==> src/rtl/drid_tracker_pkg.sv <==
// Shared sizing and entry layout for the directory request-ID tracker.
// Imported by the tracker top and its free-ID picker.
package drid_tracker_pkg;

    localparam int DR_REQIDS    = 64;
    localparam int DR_REQIDBITS = 6;

    typedef struct packed {
        logic [4:0] nid;
        logic [5:0] l2id;
    } I_drid_entry_type;

endpackage

==> src/rtl/drid_pick_free.sv <==
// Lowest-set-bit priority encoder with an any-set flag.
// Shared by the DRID allocator and future snoop-ID allocators.
module drid_pick_free #(
    parameter int N = 64,
    parameter int W = 6
) (
    input  logic [N-1:0] vec,
    output logic [W-1:0] idx,
    output logic         any
);

    always_comb begin
        idx = '0;
        for (int i = N - 1; i >= 0; i--) begin
            if (vec[i]) idx = W'(i);
        end
    end

    assign any = |vec;

endmodule

==> src/rtl/drid_tracker.sv <==
// Allocates DRIDs to L2 requests and returns the recorded
// node/L2 IDs when memory acks, freeing the DRID.
module drid_tracker
    import drid_tracker_pkg::*;
#(
    parameter int NUM_IDS   = DR_REQIDS,
    parameter int ID_BITS   = DR_REQIDBITS,
    parameter int NID_BITS  = 5,
    parameter int L2ID_BITS = 6
) (
    input  logic                 clk,
    input  logic                 reset,
    input  logic                 alloc_valid,
    output logic                 alloc_retry,
    input  logic [NID_BITS-1:0]  alloc_nid,
    input  logic [L2ID_BITS-1:0] alloc_l2id,
    output logic [ID_BITS-1:0]   alloc_drid,
    input  logic                 rel_valid,
    output logic                 rel_retry,
    input  logic [ID_BITS-1:0]   rel_drid,
    output logic                 rsp_valid,
    input  logic                 rsp_retry,
    output logic [NID_BITS-1:0]  rsp_nid,
    output logic [L2ID_BITS-1:0] rsp_l2id,
    output logic [ID_BITS-1:0]   rsp_drid,
    output logic [ID_BITS:0]     outstanding,
    output logic                 err_bad_release
);

    localparam int ENT_W = NID_BITS + L2ID_BITS;

    logic [NUM_IDS-1:0] free_q;
    logic [NUM_IDS-1:0] free_d;
    logic [ID_BITS-1:0] pick_idx;
    logic               pick_any;
    logic               alloc_fire;
    logic               rel_fire;
    logic               rel_ok;
    logic [ENT_W-1:0]   mem [NUM_IDS];

    drid_pick_free #(
        .N (NUM_IDS),
        .W (ID_BITS)
    ) u_pick (
        .vec (free_q),
        .idx (pick_idx),
        .any (pick_any)
    );

    // Grant comes from the registered vector only, so a DRID
    // released this cycle is never handed out in the same cycle.
    assign alloc_retry = !pick_any;
    assign alloc_drid  = pick_idx;
    assign alloc_fire  = alloc_valid && pick_any;

    assign rel_retry = rsp_valid && rsp_retry;
    assign rel_fire  = rel_valid && !rel_retry;
    assign rel_ok    = rel_fire && (rel_drid != '0)
                     && !free_q[rel_drid];

    always_comb begin
        free_d = free_q;
        if (alloc_fire) free_d[pick_idx] = 1'b0;
        if (rel_ok)     free_d[rel_drid] = 1'b1;
        free_d[0] = 1'b0;
    end

    always_ff @(posedge clk or negedge reset) begin
        if (!reset) begin
            free_q <= {{(NUM_IDS-1){1'b1}}, 1'b0};
        end else begin
            free_q <= free_d;
        end
    end

    always_ff @(posedge clk) begin
        if (alloc_fire) mem[pick_idx] <= {alloc_nid, alloc_l2id};
    end

    always_ff @(posedge clk or negedge reset) begin
        if (!reset) begin
            rsp_valid <= 1'b0;
            rsp_nid   <= '0;
            rsp_l2id  <= '0;
            rsp_drid  <= '0;
        end else if (rel_ok) begin
            rsp_valid <= 1'b1;
            {rsp_nid, rsp_l2id} <= mem[rel_drid];
            rsp_drid  <= rel_drid;
        end else if (!rsp_retry) begin
            rsp_valid <= 1'b0;
        end
    end

    always_ff @(posedge clk or negedge reset) begin
        if (!reset) begin
            outstanding <= '0;
        end else begin
            unique case ({alloc_fire, rel_ok})
                2'b10:   outstanding <= outstanding + (ID_BITS+1)'(1);
                2'b01:   outstanding <= outstanding - (ID_BITS+1)'(1);
                default: outstanding <= outstanding;
            endcase
        end
    end

    always_ff @(posedge clk or negedge reset) begin
        if (!reset) begin
            err_bad_release <= 1'b0;
        end else if (rel_fire && !rel_ok) begin
            err_bad_release <= 1'b1;
        end
    end

endmodule

==> config.mk <==
export PLATFORM = asap7
export DESIGN_NAME = drid_tracker
export DESIGN_NICKNAME = d
export VERILOG_FILES = /design/src/rtl/drid_tracker_pkg.sv /design/src/rtl/drid_pick_free.sv /design/src/rtl/drid_tracker.sv
export SDC_FILE = /design/constraint.sdc
export NUM_CORES = 1
export LEC_CHECK = 0
export ABC_AREA = 1
export BUFFER_PORTS_ARGS = -buffer_cell BUFx2_ASAP7_75t_R
export CAP_MARGIN = 10
export CORE_ASPECT_RATIO = 0.5
export CORE_MARGIN = 1
export CORE_UTILIZATION = 40
export CORNER = BC
export CTS_CLUSTER_SIZE = 12
export DETAILED_ROUTE_END_ITERATION = 10
export PLACE_DENSITY = 0.54
export SYNTH_ARGS = -nofsm -noshare
export SYNTH_HDL_FRONTEND = slang
export SYNTH_SLANG_ARGS = --single-unit
==> constraint.sdc <==
# times in ps, capacitances in fF
create_clock -name clk -period 1290 [get_ports clk]
set_clock_uncertainty 15 [all_clocks]
set_input_delay 258 -clock clk [delete_from_list [all_inputs] [get_ports clk]]
set_output_delay 258 -clock clk [all_outputs]
set_load 2 [all_outputs]
==> results of run 1 <==
-- cells in the mapped netlist, types with 9 or more instances --
master and count:
AND3x1 51, OA21x2 32, OR4x1 49, AND4x1 9, AND5x1 9, DFFHQNx1 693, NAND2x1 584, DFFASRHQNx1 89
OA211x2 106, OR5x1 11, AOI21x1 283, OAI22x1 34, AND2x2 52, INVx1 801, AOI22x1 32, BUFx3 69
AO22x1 51, AO221x1 27, BUFx2 345, OAI21x1 590, AO32x1 120, AO21x1 82, AOI221x1 10, NOR2x1 627
NAND3x1 277
-- where the power goes --
group          internal, mW  switching [mW]  leakage (nW)
clock                 0.804           0.386          36.0
sequential             1.13          0.0687           121
combinational         0.336            1.33           260
-- worst max path at each step --
stage	startpoint	cells after the start	slack, ps	end
finish	rel_drid[0]	21	414	outstanding[5]
global route	rel_drid[0]	21	417	outstanding[5]
CTS	rel_drid[0]	21	461	outstanding[5]
detailed placement	rel_drid[0]	21	384	outstanding[5]
global placement	rel_drid[1]	20	378	outstanding[5]
floorplan	rel_drid[1]	20	619	outstanding[5]
-- registers in the layout, indices dropped and copies added, names as in the netlist --
| signal | count |
|---|---|
| rsp_l2id | 6 |
| mem | 693 |
| rsp_valid | 1 |
| free_q | 63 |
| outstanding | 7 |
| rsp_drid | 6 |
| err_bad_release | 1 |
| rsp_nid | 5 |
-- logic make-up (layout without fill, tap and decap cells) --
family | count (synthesis) | count (layout) | synth area share, %
AO/OA/AOI/OAI | 1371 | 1371 | 25.4
XOR/XNOR | 6 | 6 | 0.151
adder cells (fa/ha/maj) | 3 | 3 | 0.0849
buffers and inverters | 1230 | 1028 | 10.7
flip-flops | 782 | 782 | 37.1
other | 1 | 89 | 0.00688
AND/OR/NAND/NOR | 1678 | 1678 | 26.5
-- area by class of cell --
| class | count | area (sq um) | area share, % |
|---|---|---|---|
| clock buffer | 98 | 34.9 | 5.26 |
| clock inverter | 2 | 0.292 | 0.0439 |
| inverter | 801 | 35.2 | 5.30 |
| multi-input combinational | 3058 | 332 | 50.1 |
| sequential | 782 | 236 | 35.5 |
| tap | 314 | 9.16 | 1.38 |
| tie | 89 | 3.89 | 0.586 |
| timing repair buffer | 127 | 12.3 | 1.85 |
-- layer usage --
layer | vias to the layer above | GRT usage, % | part of all wire [%]
M1 | 16059 | - | -
M2 | 26882 | 33.6 | 41
M3 | 3343 | 25.8 | 45
M4 | 286 | 4.59 | 12
M5 | 9 | 1.52 | 1.5
M6 | 2 | 0.123 | 0.13
M7 | - | 0 | 0.0050
-- stage by stage --
step	hold slack (ps)	setup slack [ps]
floorplan	18.4	619
global placement	19.3	378
detailed placement	19.5	384
CTS	19.9	461
global route	20.6	417
finish	19.8	414
==> metrics.txt, run 1 <==
worst hold stages 1; GRT Total Usage 13.4%; Crit Path Max Fanout 40; maximum vdd drop 4480 uV; initial drt markers 879; fin nets 4958; Hold Path Sink mem[51][6]; H-Tree Depth 3; Cell Chain, Critical Path BUFx2 -> INVx2 -> BUFx3 -> AND3x2 -> BUFx3 -> AO22x1 -> OR5x1 -> AO22x1 -> OR4x1 -> NOR2x1 -> BUFx3 -> AND2x2 -> FAx1 -> INVx1 -> FAx1 -> INVx1 -> NOR2x1 -> OAI22x1 -> MAJx2 -> XNOR2x2 -> AO21x1; fin util 42.0%; hpwl dp 12.3 mm; clock sink count 782; placer congestion estimate 0.615; area added between synthesis and finish 4.45%; FF-to-FF path depth 16; post-CTS setup buffers 0; Hold Crit Start mem[51][6]; Yosys reg bits 782; Via Count 46581; dpl cell area 627 sq um; register area share after synthesis 37.1%; die span in y 30.2 microns; Max Slew Vio Count 38; vias per cell 8.84; Buf/Inv on CP 7; Rel. slew slack -19.3%; outcome finished with violations; Clock transition at path regs 11 ps; final setup TNS 0 ps; CTS root buf BUFx16f; Die X 58.4 microns; crit-path leading delay family buffers and inverters; failing checks slew limit; hold-fix buffers at CTS 0; leakage 416 nW; first-pass GRT wire length 27.7 mm; Fillers 7700; fin cells 5271; DRC errors left 0; Largest stage delay, worst path 65 ps; Ports 56; Finished Cell Area 664 sq um; mapped cell area 636 sq um; Total Wirelength 20.1 mm; largest net degree at the start of global routing 86; routed wl M3 9.09 mm; CTS max path bufs 3; Critical Path Most Common Cell BUFx3; Port Buf Inserts 55; Unique masters post-synth 39; Fin. Hold Viols 0; r2r setup slk 513 ps; reg2reg end mem[35][9]; PostCTS Resize Cnt 0; Max-Cap Viols 0; diode count 0; top-area cell type share of the netlist area 31.8%; WP data arrival 915 ps; CP max stage cell AND3x2; nature of the critical path endpoint register; Worst-Skew Late Latency 77 ps; cell count after synthesis 5071; actual slew at the worst max-slew pin 382 ps; layout cell share with drive strength beyond 1 9.12%; Detail Route Antenna Nets 0; worst r2r src free_q[47]; ranking of synthesized cells by area DFFHQNx1 32%, OAI21x1 11%, NOR2x1 8.6%; Hold Crit Class reg -> reg; PwrDens 6100 nW/um^2; share of flip-flops with an asynchronous set or reset 11.4%; drt wl/cell 3.82 microns; Period Utilization, post-route 67.9%; CP Launch Type input port; First-pass DRT Iterations 5; M2 Wirelength 8.19 mm; CTS buffer count 75; Fmax 1140 MHz; critical path class in -> reg; Inst Count DP 5167; total grt overflow 0; vias in the first global route 39170; Design Power 4.05 mW; core area 1580 sq um; most area-hungry cell type in the Yosys netlist DFFHQNx1; Syn Area/Cell 0.125 sq um; most common cell after layout, fill and taps aside INVx1; FP Rows 104; final setup fails 0; Final min period 876 ps; most frequent cells in the layout 792 x INVx1, 693 x DFFHQNx1, 623 x NOR2x1; Die Area 1760 sq um; Synth Warn # 2; CTS tree built; starting density of the core 40.2%; unrepaired setup endpoints after global routing false; Synth Flop Type DFFHQNx1; CP required 1329 ps; DR WL M4 2.50 mm
(Power assumes the default switching activity.)
==> run 2, diff against run 1 <==
ABC_AREA = 0   (was 1)
PLACE_DENSITY = 0.56   (was 0.54)
clock period = 760 ps   (was 1290 ps; I/O delays follow)
==> run 2 against run 1 <==
The run now ends clean. Routed wire length down 24%. Synthesized cell count decreased by 24%. Clock-buffer cell count is 6 lower. Non-clock buffer count down 35. Global-route usage decreased by 1.4 points. Die area is 16% lower. Register-to-register slack got worse by 300 ps. Sequential cell count stayed put. Critical path depth down 5. Area after synthesis decreased by 17%. Power up 48%. Cell area is 16% lower. Critical endpoint is now outstanding[3]. Largest power group is now sequential cells.
==> metrics.txt, run 2 <==
outcome finished, final reports clean (was finished with violations); Fin. Hold Viols 0 (unchanged); Die X 53.4 microns (was 58.4 microns); adder-cell share of the synthesized area 0.0773% (was 0.0849%); Via Count 38057 (was 46581); Clock transition at path regs 10 ps (was 11 ps); Ports 56 (unchanged); main combinational cell family by area after synthesis compound AO/OA/AOI/OAI gates (was simple AND/OR/NAND/NOR gates); Inst Count DP 3966 (was 5167); fin nets 3783 (was 4958); share of flip-flops with an asynchronous set or reset 11.4% (unchanged); Rel. slew slack 5.05% (was -19.3%); leakage 356 nW (was 416 nW); simple-gate share of the synthesized area 18.4% (was 26.5%); Clock power frac 32.8% (was 29.4%); layout cell share with drive strength beyond 1 24.4% (was 9.12%); FP Rows 94 (was 104); Largest Register mem (unchanged); core area 1300 sq um (was 1580 sq um); vias in the first global route 32182 (was 39170); maximum vdd drop 3080 uV (was 4480 uV); initial drt markers 810 (was 879); biggest regs mem (693), free_q (63), outstanding (7) (unchanged); WP data arrival 642 ps (was 915 ps); clock sink count 782 (unchanged); PostCTS Resize Cnt 0 (unchanged); vias per cell 9.36 (was 8.84); diode count 0 (unchanged); unrepaired setup endpoints after global routing false (unchanged); Seq pwr share 39.6% (was 29.5%); critical path class in -> reg (unchanged); largest net degree at the start of global routing 64 (was 86); Design Power 6.00 mW (was 4.05 mW); Yosys reg bits 782 (unchanged); Syn Area/Cell 0.137 sq um (was 0.125 sq um); CTS root buf BUFx16f (unchanged); Synth Warn # 2 (unchanged); Gate power share 27.6% (was 41.1%); max reg flops 693 (unchanged); register area share after synthesis 44.6% (was 37.1%); hold-fix buffers at CTS 0 (unchanged); H-Tree Depth 3 (unchanged); Fillers 6099 (was 7700); total grt overflow 0 (unchanged); Total Wirelength 15.3 mm (was 20.1 mm); Cell Chain, Critical Path BUFx2 -> INVx3 -> OR3x4 -> OA22x2 -> OA211x2 -> OA211x2 -> OR4x1 -> AND5x1 -> AND2x4 -> FAx1 -> INVx1 -> FAx1 -> INVx1 -> AND2x2 -> AO21x1 -> XNOR2x2 (was BUFx2 -> INVx2 -> BUFx3 -> AND3x2 -> BUFx3 -> AO22x1 -> OR5x1 -> AO22x1 -> OR4x1 -> NOR2x1 -> BUFx3 -> AND2x2 -> FAx1 -> INVx1 -> FAx1 -> INVx1 -> NOR2x1 -> OAI22x1 -> MAJx2 -> XNOR2x2 -> AO21x1); PwrDens 10800 nW/um^2 (was 6100 nW/um^2); drt wl/cell 3.76 microns (was 3.82 microns); CTS buffer count 75 (unchanged); Fmax 1660 MHz; die span in y 27.7 microns (was 30.2 microns); Die Area 1480 sq um (was 1760 sq um); DRC errors left 0 (unchanged); Worst-Skew Late Latency 78 ps (was 77 ps); final setup fails 0 (unchanged); xor/xnor share of the synthesized area 0.155% (was 0.151%); GRT Total Usage 12.1% (was 13.4%); most frequent cells in the layout 693 x DFFHQNx1, 598 x OA21x2, 566 x NAND2x1 (was 792 x INVx1, 693 x DFFHQNx1, 623 x NOR2x1); CP Launch Type input port (unchanged); pre-CTS setup slack 97.9 ps (was 384 ps); Unique masters post-synth 46 (was 39); Synth Flop Type DFFHQNx1 (unchanged); Detail Route Antenna Nets 0 (unchanged); CTS max path bufs 3 (unchanged); complex-gate fraction of the synthesized area 29.0% (was 25.4%); Hold Crit Class reg -> reg (unchanged); actual slew at the worst max-slew pin 304 ps (was 382 ps); Max Slew Vio Count 0 (was 38); Final WS setup 158 ps (was 414 ps); fin cells 4064 (was 5271); CP max stage cell OR3x4 (was AND3x2); placer congestion estimate 0.593 (was 0.615); Synth top cells by count 693 x DFFHQNx1, 598 x OA21x2, 566 x NAND2x1, 341 x OAI22x1, 296 x BUFx2 (was 801 x INVx1, 693 x DFFHQNx1, 627 x NOR2x1, 590 x OAI21x1, 584 x NAND2x1); CTS tree built (unchanged); first-pass GRT wire length 21.5 mm (was 27.7 mm); cell count after synthesis 3869 (was 5071); First-pass DRT Iterations 4 (was 5); nature of the critical path endpoint register (unchanged); Crit Path Max Fanout 33 (was 40); hpwl dp 9.37 mm (was 12.3 mm); Largest stage delay, worst path 71 ps (was 65 ps); internal cell power 4.09 mW (was 2.27 mW); ranking of synthesized cells by area DFFHQNx1 38%, OA21x2 12%, OAI22x1 9.4% (was DFFHQNx1 32%, OAI21x1 11%, NOR2x1 8.6%); Period Utilization, post-route 79.2%; most common cell after layout, fill and taps aside DFFHQNx1 (was INVx1); starting density of the core 40.5% (was 40.2%); Final min period 602 ps; area added between synthesis and finish 5.08% (was 4.45%); mapped cell area 528 sq um (was 636 sq um); top-area cell type share of the netlist area 38.3% (was 31.8%); most area-hungry cell type in the Yosys netlist DFFHQNx1 (unchanged); top-count cell post-synth DFFHQNx1 (was INVx1); CP required 800 ps (was 1329 ps); Switching Share 31.8% (was 44.0%); final setup TNS 0 ps (unchanged); Port Buf Inserts 55 (unchanged); Switch Pwr 1.91 mW (was 1.78 mW); post-CTS setup buffers 0 (unchanged); Max-Cap Viols 0 (unchanged)
## run 2: changes by cell type after synthesis, sizes merged, moves of 101 or more
cell / change
AND3: +101
AO21: +176
AO32: -110
AOI21: -263
INV: -514
NAND3: -275
NOR2: -565
OA21: +566
OAI21: -568
OAI22: +307
OR3: +104
## run 2: final cells by class
type / count / area, sq um / area share (%)
tie cells: 89 / 3.89 / 0.701
clock buffers: 92 / 33.4 / 6.01
inverters: 287 / 12.6 / 2.27
multi-input cells: 2432 / 252 / 45.4
flip-flops and latches: 782 / 236 / 42.5
repair buffers: 92 / 7.49 / 1.35
well taps: 284 / 8.28 / 1.49
clock inverters: 6 / 1.57 / 0.284
## run 2: path summary, 6_finish.rpt
path	from	slack [ps]	end	depth (start not counted)
max	rel_drid[2]	158	outstanding[3]	16
min	mem[5][1]	23	mem[5][1]	1
max reg2reg	free_q[59]	210	mem[16][10]	12
min reg2reg	mem[5][1]	23	mem[5][1]	1
max in group asynchronous	reset	476	free_q[25]	2
min in group asynchronous	reset	70	outstanding[4]	1
## run 2: logic make-up after synthesis
kind of cell | after synthesis
compound gates | 1348
simple gates | 1077
flops | 782
buf+inv | 654
xor+xnor | 5
fa+ha+maj | 2
other cells | 1
## run 2: critical path: cells and delay by family
kind                       cells  cell delay (ps)
buffers and inverters          4               98
AOI/OAI and AO/OA              4              101
and+or+nand+nor                5              171
xor gates and xnor gates       1               20
adders and majority gates      2               62
## run 2: power groups by stage
| stage | sequential [mW] | combinational (mW) | clock [mW] |
|---|---|---|---|
| detailed placement | 2.42 | 1.63 | 0 |
| global placement | 2.42 | 1.62 | 0 |
| global route | 2.39 | 1.71 | 2.03 |
| finish | 2.38 | 1.66 | 1.97 |
| floorplan | 2.37 | 1.42 | 0 |
| CTS | 2.38 | 1.63 | 1.98 |
## run 2: through the flow
| step | hold WS [ps] | util (%) | area [sq um] |
|---|---|---|---|
| after floorplan | 19.7 | - | 532 |
| after global placement | 21.8 | 39.9 | 520 |
| after detailed placement | 22.3 | 39.9 | 520 |
| after CTS | 22.7 | 42.6 | 555 |
| after global routing | 23.5 | 42.6 | 555 |
| final | 22.7 | 42.6 | 555 |
## run 2: metal layers
layer / track usage (%) / up-vias / wire (microns)
M1: - / 13042 / -
M2: 31.6 / 22002 / 6500
M3: 22.1 / 2754 / 6650
M4: 3.81 / 259 / 1790
M5: 1.93 / 0 / 354
M6: 0 / 0 / 0
M7: 0 / - / 0
